[src/rtl/rmux_cfg_loader_pkg.sv]
// Shared definitions for the routing-mux configuration loader.
package rmux_cfg_loader_pkg;

  localparam logic MODE_I0 = 1'b0;
  localparam logic MODE_I1 = 1'b1;

  typedef enum logic [1:0] {
    StIdle  = 2'd0,
    StShift = 2'd1,
    StLatch = 2'd2
  } state_e;

endpackage

[src/rtl/rmux_cfg_shifter.sv]
// Parallel-load left shift register with bit down-counter; exposes the MSB it will hold next.
module rmux_cfg_shifter #(
  parameter int unsigned L     = 2,
  parameter int unsigned CNT_W = (L > 1) ? $clog2(L) : 1
) (
  input  logic         clk,
  input  logic         rst_n,
  input  logic         load,
  input  logic [L-1:0] load_data,
  input  logic         shift,
  output logic         next_msb,
  output logic         last
);

  logic [L-1:0]     data_q, data_d;
  logic [CNT_W-1:0] cnt_q, cnt_d;

  always_comb begin
    data_d = data_q;
    cnt_d  = cnt_q;
    if (load) begin
      data_d = load_data;
      cnt_d  = CNT_W'(L - 1);
    end else if (shift) begin
      data_d = data_q << 1;
      if (cnt_q != '0) cnt_d = cnt_q - 1'b1;
    end
  end

  assign next_msb = data_d[L-1];
  assign last     = (cnt_q == '0);

  always_ff @(posedge clk) begin
    if (!rst_n) begin
      data_q <= '0;
      cnt_q  <= '0;
    end else begin
      data_q <= data_d;
      cnt_q  <= cnt_d;
    end
  end

endmodule

[src/rtl/rmux_cfg_loader.sv]
// Shadow-register config loader: shifts the committed image onto a serial chain, then latches it.
module rmux_cfg_loader
  import rmux_cfg_loader_pkg::*;
#(
  parameter int unsigned N_MUX = 2,
  parameter int unsigned SEL_W = 1,
  parameter int unsigned IDX_W = 1
) (
  input  logic                   clk,
  input  logic                   rst_n,
  input  logic                   wr_valid,
  output logic                   wr_ready,
  input  logic [IDX_W-1:0]       wr_idx,
  input  logic [SEL_W-1:0]       wr_sel,
  input  logic                   commit_valid,
  output logic                   commit_ready,
  output logic                   cfg_sdo,
  output logic                   cfg_sen,
  output logic                   cfg_latch,
  output logic [N_MUX*SEL_W-1:0] sel_o,
  output logic                   busy,
  output logic                   err
);

  localparam int unsigned L = N_MUX * SEL_W;

  state_e         state_q;
  logic [L-1:0]   shadow_q, shadow_next, snap_q;
  logic           wr_fire, commit_fire, in_range;
  logic           next_msb, last;

  assign wr_ready     = rst_n && (state_q == StIdle);
  assign commit_ready = rst_n && (state_q == StIdle);
  assign wr_fire      = wr_valid && wr_ready;
  assign commit_fire  = commit_valid && commit_ready;
  assign in_range     = int'(wr_idx) < int'(N_MUX);

  // Merged view so a same-cycle write lands in the commit snapshot.
  always_comb begin
    shadow_next = shadow_q;
    if (wr_fire && in_range) begin
      for (int k = 0; k < int'(N_MUX); k++) begin
        if (k == int'(wr_idx)) shadow_next[k*SEL_W +: SEL_W] = wr_sel;
      end
    end
  end

  rmux_cfg_shifter #(
    .L (L)
  ) u_shifter (
    .clk       (clk),
    .rst_n     (rst_n),
    .load      (commit_fire),
    .load_data (shadow_next),
    .shift     (state_q == StShift),
    .next_msb  (next_msb),
    .last      (last)
  );

  always_ff @(posedge clk) begin
    if (!rst_n) begin
      state_q   <= StIdle;
      shadow_q  <= {N_MUX{SEL_W'(MODE_I0)}};
      snap_q    <= '0;
      sel_o     <= '0;
      cfg_sdo   <= 1'b0;
      cfg_sen   <= 1'b0;
      cfg_latch <= 1'b0;
      busy      <= 1'b0;
      err       <= 1'b0;
    end else begin
      err      <= wr_fire && !in_range;
      shadow_q <= shadow_next;
      unique case (state_q)
        StIdle: begin
          if (commit_fire) begin
            snap_q  <= shadow_next;
            cfg_sen <= 1'b1;
            cfg_sdo <= next_msb;
            busy    <= 1'b1;
            state_q <= StShift;
          end
        end
        StShift: begin
          if (last) begin
            cfg_sen   <= 1'b0;
            cfg_sdo   <= 1'b0;
            cfg_latch <= 1'b1;
            state_q   <= StLatch;
          end else begin
            cfg_sdo <= next_msb;
          end
        end
        StLatch: begin
          sel_o     <= snap_q;
          cfg_latch <= 1'b0;
          busy      <= 1'b0;
          state_q   <= StIdle;
        end
        default: state_q <= StIdle;
      endcase
    end
  end

endmodule

[config.mk]
export PLATFORM = asap7
export DESIGN_NAME = rmux_cfg_loader
export DESIGN_NICKNAME = d
export VERILOG_FILES = /design/src/rtl/rmux_cfg_loader_pkg.sv /design/src/rtl/rmux_cfg_shifter.sv /design/src/rtl/rmux_cfg_loader.sv
export SDC_FILE = /design/constraint.sdc
export NUM_CORES = 1
export LEC_CHECK = 0
export BUFFER_PORTS_ARGS = -buffer_cell BUFx3_ASAP7_75t_R
export CAP_MARGIN = 40
export CORE_AREA = 1 1 5.9 6.1
export CORNER = WC
export CTS_CLUSTER_SIZE = 25
export DETAILED_ROUTE_END_ITERATION = 6
export DIE_AREA = 0 0 6.9 7.1
export GPL_TIMING_DRIVEN = 0
export HOLD_SLACK_MARGIN = 10.0
export PLACE_DENSITY = 0.77
export SLEW_MARGIN = 20
export SYNTH_ARGS = -nofsm -noshare
export SYNTH_HDL_FRONTEND = slang
export SYNTH_HIERARCHICAL = 1
export SYNTH_MINIMUM_KEEP_SIZE = 0
export SYNTH_SLANG_ARGS = --single-unit
[constraint.sdc]
# times in ps, capacitances in fF
create_clock -name clk -period 375 [get_ports clk]
set_clock_uncertainty 10 [all_clocks]
set_input_delay 0 -clock clk [delete_from_list [all_inputs] [get_ports clk]]
set_output_delay 0 -clock clk [all_outputs]
set_load 1 [all_outputs]
; Word level (Yosys, flattened, before mapping)
; Index checks and enable logic that the tools add are counted.
[word_totals]
register_bits = 15
input_bits = 6
output_inout_bits = 9
word_cells = 50
[op_classes]
n_addsub = 1
n_eq_ne = 4
mux = 20
n_reduce_logical = 14
[ops]
columns = op, count
row1 = 2-to-1 mux 1 bit, 10
row2 = 2-to-1 mux 2 bit, 5
row3 = AND reduction 2 bit, 5
row4 = case mux 1 bit (2 select lines), 4
row5 = nonzero test 2 bit, 4
row6 = inequality test 2 bit (second input constant), 2
row7 = case mux 2 bit (2 select lines), 1
row8 = logical AND 1 bit, 3
row9 = AND reduction 3 bit, 1
row10 = equality test 2 x 1 -> 1 bit (second input constant), 1
row11 = equality test 2 bit (second input constant), 1
row12 = zero test 2 bit, 1
row13 = subtractor 1 bit (second input constant), 1

; Longest topological paths before layout
; Gate-level depths: netlist of the first run.
[depth]
ltp_word = 7
depth_mapped = 10
mapped_depth_nobuf = 8

; Modules after synthesis
; The synthesis of the first run kept the hierarchy.
[by_module_without_submodules]
columns = mod, instances, cells_each, area_per_inst_um2, seq_area_each_um2
row1 = rmux_cfg_loader, 1, 72, 8.996, 3.499
row2 = rmux_cfg_shifter, 1, 16, 1.954, 0.875

; Worst setup path after synthesis of the first run
; OpenSTA, ideal clock, no wires.
[synth_path]
path_type = register -> register
from = reg state_q[1]
to = reg cfg_sdo
setup_time_ps = 30.0
t_arrival_ps = 352.9
required_time_ps = 335.0
setup_slack_ps = -17.9
stages_incl_launch_ff = 11
path_buffers = 2
period_less_slack_ps = 392.9
path_cell_list = DFFHQNx1 BUFx6f AND3x1 BUFx3 NAND2x1 INVx2 INVx1 OA211x2 OR2x2 OAI21x1 AOI21x1
[synth_between]
elab_cells_between_ends = 14
cone_classes = eq/ne: 2 / mux: 6 / reduce/logical: 6
[synth_lines]
columns = element, line_no
row1 = "start, declared", rmux_cfg_loader.sv:27  ; state_e state_q;
row2 = "start signal, assigned", rmux_cfg_loader.sv:62  ; state_q <= StIdle;
row3 = "start signal, assigned", rmux_cfg_loader.sv:81  ; state_q <= StShift;
row4 = "start signal, assigned", rmux_cfg_loader.sv:89  ; state_q <= StLatch;
row5 = zero test 2 bit *, rmux_cfg_loader.sv:33  ; assign commit_ready = rst_n && (state_q == StIdle);
row6 = logical AND 1 bit *, rmux_cfg_loader.sv:33
row7 = net commit_ready, rmux_cfg_loader.sv:16  ; output logic commit_ready,
row8 = logical AND 1 bit *, rmux_cfg_loader.sv:35  ; assign commit_fire = commit_valid && commit_ready;
row9 = net commit_fire, rmux_cfg_loader.sv:29  ; logic wr_fire, commit_fire, in_range;
row10 = 2-to-1 mux 2 bit *, rmux_cfg_shifter.sv:21  ; if (load) begin
row11 = net next_msb, rmux_cfg_loader.sv:30  ; logic next_msb, last;
row12 = 2-to-1 mux 1 bit (on tied branches), "rmux_cfg_loader.sv:85, rmux_cfg_loader.sv:76"
row13 = case mux 1 bit (2 select lines) *, rmux_cfg_loader.sv:74  ; unique case (state_q)
row14 = "end signal, assigned", rmux_cfg_loader.sv:79  ; cfg_sdo <= next_msb;
row15 = "end signal, assigned", rmux_cfg_loader.sv:91  ; cfg_sdo <= next_msb;
row16 = "end, declared", rmux_cfg_loader.sv:17  ; output logic cfg_sdo,
; Mark *: on every way through the listed nets, which the timed path passes. The rest lies on a longest branch. The select of a mux whose other input is x is not followed.
; A chain may end at the register's enable or synchronous reset.

; Final worst setup path of the first run
[layout_path]
from = reg state_q[1]
to = reg cfg_sdo
[layout_between]
elab_chain_len = 7
elab_cells_between_ends = 14
cone_classes = eq/ne: 2 / mux: 6 / reduce/logical: 6
[layout_lines]
columns = element, line_no
row1 = zero test 2 bit, "rmux_cfg_loader.sv:32, rmux_cfg_loader.sv:33"
row2 = logical AND 1 bit, "rmux_cfg_loader.sv:32, rmux_cfg_loader.sv:33"
row3 = logical AND 1 bit, rmux_cfg_loader.sv:34  ; assign wr_fire = wr_valid && wr_ready;
row4 = 2-to-1 mux 2 bit, rmux_cfg_loader.sv:41  ; if (wr_fire && in_range) begin
row5 = 2-to-1 mux 2 bit *, rmux_cfg_shifter.sv:21
row6 = net next_msb, rmux_cfg_loader.sv:30
row7 = 2-to-1 mux 1 bit (on tied branches), "rmux_cfg_loader.sv:85, rmux_cfg_loader.sv:76"
row8 = case mux 1 bit (2 select lines) *, rmux_cfg_loader.sv:74
; Marked as above.

==> results of run 1 <==
cell type report:
type	count	area, um2
Sequential cell	15	4.37
Tap cell	36	1.05
Clock buffer	4	0.292
Multi-Input combinational cell	45	4.64
Timing Repair Buffer	24	1.94
Inverter	14	0.656
Tie cell	1	0.0437
Buffer	13	1.33
Fill cell	136	9.30
layout by cell type (no fill, tap or decap), types with 3 or more instances in the layout:
cell type	count
BUFx2	22
DFFHQNx1	15
BUFx3	14
INVx1	12
AND2x2	6
OA211x2	6
BUFx6f	5
AND3x1	5
NAND2x1	5
OA21x2	4
NOR2x1	3
AO21x1	3
AOI21x1	3
cell usage after synthesis, types with 3 or more instances:
master	instances	area, um2
DFFHQNx1	15	4.37
INVx1	13	0.569
BUFx2	7	0.510
AND2x2	6	0.525
NAND2x1	6	0.525
OA211x2	6	0.700
AND3x1	5	0.437
BUFx6f	5	0.729
OA21x2	4	0.408
AO21x1	3	0.262
AOI21x1	3	0.350
NOR2x1	3	0.262
layer usage:
metal  up-vias  global-route usage [%]  share of wire (%)
M5           0                    2.19                4.8
M7           -                       0                  0
M4          12                    2.42                7.1
M3          35                    8.66                 46
M1         330                       -                  -
M2         397                    8.93                 41
M6           0                       0                  0
worst max path at each step:
stage / from / to / slack, ps
after floorplan: state_q[1] / cfg_sdo / 4
after global placement: state_q[1] / cfg_sdo / -8
after detailed placement: state_q[1] / cfg_sdo / -10
after CTS: state_q[0] / cfg_sdo / 3
after global routing: state_q[0] / cfg_sdo / -2
final: state_q[1] / cfg_sdo / 10
power breakdown:
group	leakage [nW]	total, mW	internal (mW)	switching, mW
Clock	3.77	0.0204	0.00843	0.0119
Combinational	156	0.0199	0.0117	0.00804
Sequential	40.0	0.0418	0.0403	0.00146
registers in the layout (all words and copies together), names as in the netlist:
signal / flops
busy: 1
cfg_latch: 1
cfg_sdo: 1
cfg_sen: 1
sel_o: 2
shadow_q: 2
snap_q: 2
state_q: 2
u_shifter/cnt_q: 1
u_shifter/data_q: 2
tightest hold or removal path: stages:
cell,delay (ps)
BUFx2,23
BUFx3,32
BUFx2,34
OA21x2,25
kinds of logic (layout without fill, tap and decap cells):
group	Yosys count	after routing	synth area share, %
buffers and inverters	27	55	17.8
AND/OR/NAND/NOR	26	26	22.8
AO/OA/AOI/OAI	19	19	19.0
flip-flops	15	15	39.9
other	1	1	0.399
repair_timing:
item                                    CTS  global route
pin swaps                                 1             3
endpoints found under the setup margin    1             2
setup buffers                             3             3
gates resized for setup                   0             1
hold buffers                              5             0
hold endpoints to repair                  8             0
==> results.py, run 1 <==
metrics = {
    "pwr": {
        "ir_worst_vdd_mv": 2.04,
        "power.leakage_nw": 200,
        "power.total_mw": 0.0821,
        "power_density_nw_per_um2": 5730,
    },
    "synth": {
        "ys_async_sr_fraction_pct": 0,
        "syn_area_um2": 11.0,
        "synth.avg_cell_area_um2": 0.124,
        "synth.ff_latch_count": 15,
        "synth_warnings": 33,
        "netlist_instances": 88,
        "ys.flop_type": "DFFHQNx1",
        "ys_types": 22,
        "yosysSeqAreaShare_pct": 39.9,
        "synth_fp_nets": 94,
    },
    "worst_setup_path": {
        "cp_cell_sequence": "BUFx6f -> BUFx2 -> AND2x2 -> NAND2x1 -> OA211x2 -> OR2x2 -> OAI21x1 -> AOI21x1",
        "path_class": "flip-flop to flip-flop",
        "rr_startpoint": "state_q[1]",
        "startpoint_type": "flip-flop",
        "path_max_fanout": 8,
        "arrival_ps": 399,
        "timing.rr.end": "cfg_sdo",
        "path_delay_family": "simple AND/OR/NAND/NOR gates",
        "cp_slowest_cell": "DFFHQNx1",
        "crit_required_ps": 409,
        "reg2reg_slack_ps": 10,
        "rr_worst_depth": 8,
        "worst-path-stages": 8,
        "crit_buf_inv": 2,
        "cpPeakStageDelay_ps": 87,
        "endpoint_kind": "flip-flop",
    },
    "timing": {
        "setup_viol": 0,
        "fmax_mhz": 2740,
        "fin_tns_setup_ps": 0,
        "worst_pin_slew_ps": 79.5,
        "hold_viol_final": 0,
        "whs_ps": 13.8,
        "slew_viol_final": 0,
        "maxSlewHeadroom_pct": 75.2,
        "finalCriticalPeriod_ps": 365,
        "period_share_pct": 97.3,
        "setup_ws_ps": 10.2,
    },
    "run_status": {
        "outcome": "finished, final reports clean",
    },
    "route": {
        "drt-initial-drc-count": 21,
        "wl_m4_um": 12,
        "wl_per_cell_um": 1.11,
        "vias": 774,
        "ant_nets": 0,
        "vias_per_cell": 5.09,
        "m3_length_um": 77,
        "route.detailed.drc": 0,
        "drtPass1Iterations": 2,
        "totalWireLength_um": 168,
        "wl_m2_um": 69,
    },
    "grt": {
        "grt_util_all_layers_pct": 4.51,
        "grt_pass1_wl_um": 289,
        "grt_max_degree": 11,
        "grt_pass1_vias": 766,
        "overflow": 0,
    },
    "final_layout": {
        "design_area_um2": 14.3,
        "antenna_cells": 0,
        "drive_gt1_share_pct": 54.3,
        "nets": 123,
        "final_util_pct": 60.6,
        "final_cells": 152,
        "syn_to_final_growth_pct": 30.8,
    },
    "floorplan": {
        "die_area_um2": 49.0,
        "die_w_um": 6.90,
        "die_h_um": 7.10,
        "num_rows": 18,
        "ioPinCount": 15,
        "initial_core_util_pct": 46.4,
        "core_area_um2": 23.6,
    },
    "place": {
        "io_buffers": 13,
        "place.gp.congestion": 0.477,
        "place_ws_ps": -9.53,
        "postPlaceCellArea_um2": 13.2,
        "hpwl_um": 120,
        "dp.cells": 137,
    },
    "run": {
        "drv_cap": 0,
    },
    "clock_network": {
        "numCtsBuffers": 3,
        "cts_root_buf": "BUFx2",
        "cts_sinks": 15,
        "max-clock-path-buffers": 2,
        "clock_latency_ps": 63,
        "cts_tree": "built",
        "h-tree-depth": 1,
        "clk_pin_slew_ps": 43,
    },
    "hold_path": {
        "hp-class": "input pin to flip-flop",
        "hold_end": "u_shifter/data_q[0]",
        "min-delay-start": "rst_n",
        "hold_path_depth": 4,
    },
}
(Power assumes the default switching activity.)
==> run 2, diff against run 1 <==
--- a/config.mk
+++ b/config.mk
@@ -6,12 +6,14 @@
 export NUM_CORES = 1
 export LEC_CHECK = 0
 export BUFFER_PORTS_ARGS = -buffer_cell BUFx3_ASAP7_75t_R
-export CAP_MARGIN = 40
-export CORE_AREA = 1 1 5.9 6.1
+export CAP_MARGIN = 20
+export CELL_PAD_IN_SITES_DETAIL_PLACEMENT = 0
+export CELL_PAD_IN_SITES_GLOBAL_PLACEMENT = 1
+export CORE_AREA = 1 1 5.7 7.7
 export CORNER = WC
 export CTS_CLUSTER_SIZE = 25
 export DETAILED_ROUTE_END_ITERATION = 6
-export DIE_AREA = 0 0 6.9 7.1
+export DIE_AREA = 0 0 6.7 8.7
 export GPL_TIMING_DRIVEN = 0
 export HOLD_SLACK_MARGIN = 10.0
 export PLACE_DENSITY = 0.77
==> results.py, run 2 (same netlist as run 1, synthesis figures left out) <==
metrics = {
    "pwr": {
        "power_density_nw_per_um2": 5550,
        "power.leakage_nw": 200,
        "ir_worst_vdd_mv": 1.78,
    },
    "worst_setup_path": {
        "cp_slowest_cell": "DFFHQNx1",
        "cpPeakStageDelay_ps": 111,
        "path_class": "flip-flop to flip-flop",
        "endpoint_kind": "flip-flop",
        "startpoint_type": "flip-flop",
        "cp_cell_sequence": "AND3x1 -> BUFx3 -> NAND2x2 -> INVx3 -> INVx2 -> OA211x2 -> OR2x2 -> OAI21x1 -> AOI21x1",
        "crit_required_ps": 425,
        "crit_buf_inv": 3,
        "path_delay_family": "flip-flops",
        "path_max_fanout": 5,
        "arrival_ps": 419,
    },
    "timing": {
        "rsz0062_at_grt": "true",
        "setup_ws_ps": 5.77,
        "whs_ps": 18.7,
        "fmax_mhz": 2710,
        "fin_tns_setup_ps": 0,
        "maxSlewHeadroom_pct": 75.5,
        "period_share_pct": 98.5,
        "finalCriticalPeriod_ps": 369,
        "setup_viol": 0,
        "slew_viol_final": 0,
        "worst_pin_slew_ps": 78.6,
        "hold_viol_final": 0,
    },
    "route": {
        "vias": 742,
        "drt-initial-drc-count": 13,
        "route.detailed.drc": 0,
        "ant_nets": 0,
        "drtPass1Iterations": 2,
        "wl_per_cell_um": 1.04,
        "totalWireLength_um": 170,
        "vias_per_cell": 4.52,
    },
    "floorplan": {
        "ioPinCount": 15,
        "initial_core_util_pct": 36.4,
        "die_w_um": 6.70,
        "core_area_um2": 30.1,
        "die_h_um": 8.70,
        "die_area_um2": 58.3,
        "num_rows": 24,
    },
    "place": {
        "io_buffers": 13,
        "hpwl_um": 128,
        "place_ws_ps": -11.4,
        "place.gp.congestion": 0.485,
    },
    "grt": {
        "grt_util_all_layers_pct": 4.11,
        "grt_pass1_vias": 732,
        "grt_max_degree": 11,
        "grt_pass1_wl_um": 299,
        "overflow": 0,
    },
    "final_layout": {
        "antenna_cells": 0,
        "syn_to_final_growth_pct": 34.2,
        "nets": 123,
        "drive_gt1_share_pct": 55.2,
        "final_common_cell": "BUFx2",
        "final_cell_mix": "21 x BUFx2, 15 x BUFx3, 15 x DFFHQNx1",
    },
    "clock_network": {
        "max-clock-path-buffers": 2,
        "clk_pin_slew_ps": 41,
        "clock_latency_ps": 62,
        "numCtsBuffers": 3,
        "cts_tree": "built",
        "h-tree-depth": 1,
        "cts_root_buf": "BUFx2",
        "cts_sinks": 15,
    },
    "run_status": {
        "outcome": "finished, final reports clean",
    },
    "hold_path": {
        "hp-class": "input pin to flip-flop",
    },
    "run": {
        "drv_cap": 0,
    },
}
==> run 2: worst register-to-register path, stage delays in order (launching register included) <==
cell,delay [ps]
DFFHQNx1,111
AND3x1,50
BUFx3,31
NAND2x2,16
INVx3,17
INVx2,10
OA211x2,53
OR2x2,40
OAI21x1,13
AOI21x1,16
==> run 2: cell type report <==
cell class	count	area (um2)
fill	192	15.4
multi-input combinational	45	4.64
sequential	15	4.37
timing repair buffer	24	1.95
tap	48	1.40
buffer	13	1.33
inverter	14	0.671
clock buffer	4	0.292
tie	1	0.0437
==> run 2: path summary, 6_finish.rpt <==
kind	slack, ps	startpoint	end	cells past startpoint
max	6	state_q[0]	cfg_sdo	9
min	19	rst_n	u_shifter/cnt_q	4
max reg2reg	6	state_q[0]	cfg_sdo	9
min reg2reg	88	cfg_sdo	cfg_sdo	2
==> run 2: what timing repair did <==
item                       in CTS  in global routing
setup buffers                   3                  3
gates cloned                    0                  0
hold endpoints to repair        7                  0
pin swaps                       1                  5
setup endpoints to repair       1                  2
hold buffers                    5                  0
gates resized for setup         0                  2
==> run 2: routing by layer <==
metal  wire length [um]  part of all wire [%]  global-route usage [%]  up-vias
M1                    -                     -                       -      330
M2                   70                    41                    8.66      379
M3                   78                    46                    7.54       22
M4                   12                   7.1                    1.87       11
M5                    8                   4.7                    2.20        0
M6                    0                     0                       0        0
M7                    0                     0                       0        -
==> run 2: through the flow <==
step	total power [mW]	cell area, um2	utilization, %	instances
detailed placement	0.0615	13.6	45.1	149
global placement	0.0613	13.6	45.1	149
finish	0.0815	14.7	48.8	164
floorplan	0.0566	11.0	-	88
CTS	0.0817	14.4	48.0	161
global route	0.0847	14.7	48.8	164
==> run 2: report_power, final <==
part / switching (mW) / internal, mW
Sequential: 0.00146 / 0.0403
Combinational: 0.00798 / 0.0119
Clock: 0.0113 / 0.00842
==> run 3, diff against run 2 <==
--- a/config.mk
+++ b/config.mk
@@ -5,6 +5,7 @@
 export SDC_FILE = /design/constraint.sdc
 export NUM_CORES = 1
 export LEC_CHECK = 0
+export ABC_AREA = 1
 export BUFFER_PORTS_ARGS = -buffer_cell BUFx3_ASAP7_75t_R
 export CAP_MARGIN = 20
 export CELL_PAD_IN_SITES_DETAIL_PLACEMENT = 0
@@ -16,7 +17,7 @@
 export DIE_AREA = 0 0 6.7 8.7
 export GPL_TIMING_DRIVEN = 0
 export HOLD_SLACK_MARGIN = 10.0
-export PLACE_DENSITY = 0.77
+export PLACE_DENSITY = 0.78
 export SLEW_MARGIN = 20
 export SYNTH_ARGS = -nofsm -noshare
 export SYNTH_HDL_FRONTEND = slang
==> results.py, run 3 <==
metrics = {
    "synth": {
        "ys_async_sr_fraction_pct": 0,
        "synth_fp_nets": 97,
        "synth.avg_cell_area_um2": 0.122,
        "synthTopCellsByArea": "DFFHQNx1 39%, OAI21x1 10%, INVx1 7.1%",
        "synthTopCellsByCount": "18 x INVx1, 15 x DFFHQNx1, 10 x OAI21x1",
        "synth.most_common_cell": "INVx1",
        "synthDominantCellAreaShare_pct": 39.4,
        "ys_types": 20,
        "netlist_instances": 91,
        "synth_warnings": 33,
        "yosys.area.top_type": "DFFHQNx1",
        "ys.flop_type": "DFFHQNx1",
        "syn_area_um2": 11.1,
        "synth.ff_latch_count": 15,
        "yosysSeqAreaShare_pct": 39.4,
    },
    "grt": {
        "grt_max_degree": 11,
        "grt_pass1_vias": 767,
        "grt_pass1_wl_um": 300,
        "grt_util_all_layers_pct": 4.12,
        "overflow": 0,
    },
    "floorplan": {
        "ioPinCount": 15,
        "die_h_um": 8.70,
        "initial_core_util_pct": 36.9,
        "die_area_um2": 58.3,
        "die_w_um": 6.70,
        "num_rows": 24,
        "core_area_um2": 30.1,
    },
    "pwr": {
        "ir_worst_vdd_mv": 1.70,
        "power.leakage_nw": 187,
        "power_density_nw_per_um2": 5600,
        "power.total_mw": 0.0879,
    },
    "hold_path": {
        "min-delay-start": "commit_valid",
        "hold_end": "cfg_sdo",
        "hp-class": "input pin to flip-flop",
        "hold_path_depth": 5,
    },
    "timing": {
        "setup_viol": 2,
        "slew_viol_final": 0,
        "fmax_mhz": 2550,
        "rsz0062_at_grt": "true",
        "setup_ws_ps": -17.3,
        "period_share_pct": 105,
        "hold_viol_final": 0,
        "maxSlewHeadroom_pct": 71.4,
        "finalCriticalPeriod_ps": 392,
        "worst_pin_slew_ps": 91.7,
    },
    "clock_network": {
        "cts_tree": "built",
        "cts_root_buf": "BUFx2",
        "clk_pin_slew_ps": 40,
        "cts_sinks": 15,
        "clock_latency_ps": 63,
        "h-tree-depth": 1,
        "max-clock-path-buffers": 2,
        "numCtsBuffers": 3,
    },
    "final_layout": {
        "final_common_cell": "BUFx2",
        "nets": 135,
        "final_cell_mix": "26 x BUFx2, 18 x INVx1, 14 x DFFHQNx1",
        "drive_gt1_share_pct": 46.9,
        "syn_to_final_growth_pct": 41.2,
        "antenna_cells": 0,
        "design_area_um2": 15.7,
    },
    "place": {
        "place_ws_ps": -55.8,
        "postPlaceCellArea_um2": 13.6,
        "place.gp.congestion": 0.479,
        "hpwl_um": 129,
        "io_buffers": 13,
    },
    "route": {
        "wl_per_cell_um": 1.01,
        "vias": 780,
        "m3_length_um": 92,
        "wl_m4_um": 12,
        "vias_per_cell": 4.43,
        "route.detailed.drc": 0,
        "ant_nets": 0,
        "drtPass1Iterations": 1,
        "totalWireLength_um": 177,
        "drt-initial-drc-count": 0,
        "top_layer_used": "M5",
        "wl_m2_um": 65,
    },
    "worst_setup_path": {
        "path_class": "flip-flop to flip-flop",
        "crit_required_ps": 412,
        "timing.rr.end": "cfg_sdo",
        "startpoint_type": "flip-flop",
        "arrival_ps": 429,
        "reg2reg_slack_ps": -17,
        "endpoint_kind": "flip-flop",
        "path_max_fanout": 3,
        "rr_worst_depth": 11,
        "rr_startpoint": "state_q[1]",
    },
    "run": {
        "drv_cap": 0,
    },
    "run_status": {
        "violations": "negative setup slack",
        "outcome": "finished, violations left",
    },
}
## run 3: changes by cell type in the layout (fill, tap and decap cells not counted), moves of 3 or more
| cell | before | now |
|---|---|---|
| AND3x1 | 5 | 0 |
| NOR2x2 | 0 | 3 |
| OAI21x1 | 1 | 10 |
| OA211x2 | 6 | 2 |
| INVx1 | 11 | 18 |
| BUFx2 | 21 | 26 |
| NOR2x1 | 3 | 9 |
## run 3: area by class of cell
cell class                      instances  area (um2)
Fill cell                             169        14.4
Clock buffer                            4       0.292
Buffer                                  5       0.437
Tie cell                                1      0.0437
Multi-Input combinational cell         49        5.39
Timing Repair Buffer                   33        2.74
Sequential cell                        15        4.39
Tap cell                               48        1.40
Inverter                               21       0.991
## run 3: what timing repair did
item                                   CTS  global route
setup endpoints to repair                1             3
setup buffers                            7             4
pin swaps                                4             5
hold buffers                             9             0
resized for setup                        1             1
endpoints found under the hold margin   11             0
## run 3: stage by stage
stage,hold WS [ps],cells,util [%],TNS [ps]
2_1_floorplan,-5.03,91,-,-33.9
3_3_place_gp,24.1,152,45.3,-52.1
3_5_place_dp,24.5,152,45.3,-55.8
4_1_cts,15.1,172,50.7,-22.1
5_1_grt,16.8,176,52.1,-63.8
6_report,15.3,176,52.1,-29.5
## run 3: routing by layer
layer | track usage [%] | vias up
M7 | 0 | -
M6 | 0 | 0
M5 | 2.20 | 0
M4 | 1.57 | 10
M3 | 8.28 | 21
M2 | 8.01 | 406
M1 | - | 343
## run 3: worst max path at each step
stage / slack (ps) / to / cells after the start / startpoint
after floorplan: -34 / cfg_sdo / 11 / state_q[1]
after global placement: -52 / cfg_sdo / 11 / state_q[1]
after detailed placement: -56 / cfg_sdo / 11 / state_q[1]
after CTS: -22 / cfg_sdo / 12 / state_q[1]
after global routing: -36 / cfg_sdo / 11 / state_q[1]
final: -17 / cfg_sdo / 11 / state_q[1]
## run 3: power by group
| part | switching, mW | leakage [nW] | internal, mW |
|---|---|---|---|
| clock network | 0.0113 | 3.77 | 0.00842 |
| logic | 0.0118 | 142 | 0.0129 |
| registers | 0.00217 | 41.1 | 0.0411 |
## run 3: logic make-up after synthesis
logic type,share of synthesized area (%)
AOI/OAI and AO/OA,21.5
buffers and inverters,12.9
DFF,39.4
other,0.394
and+or+nand+nor,25.9
## run 3: critical path, cell delays in order, from the launching register on
cell	delay [ps]
DFFHQNx1	109
AND2x2	55
NAND3x2	29
OAI21x1	22
INVx1	17
INVx1	15
NAND2x1	20
OAI21x1	21
INVx1	18
NAND2x1	13
AND2x2	31
NOR2x1	17
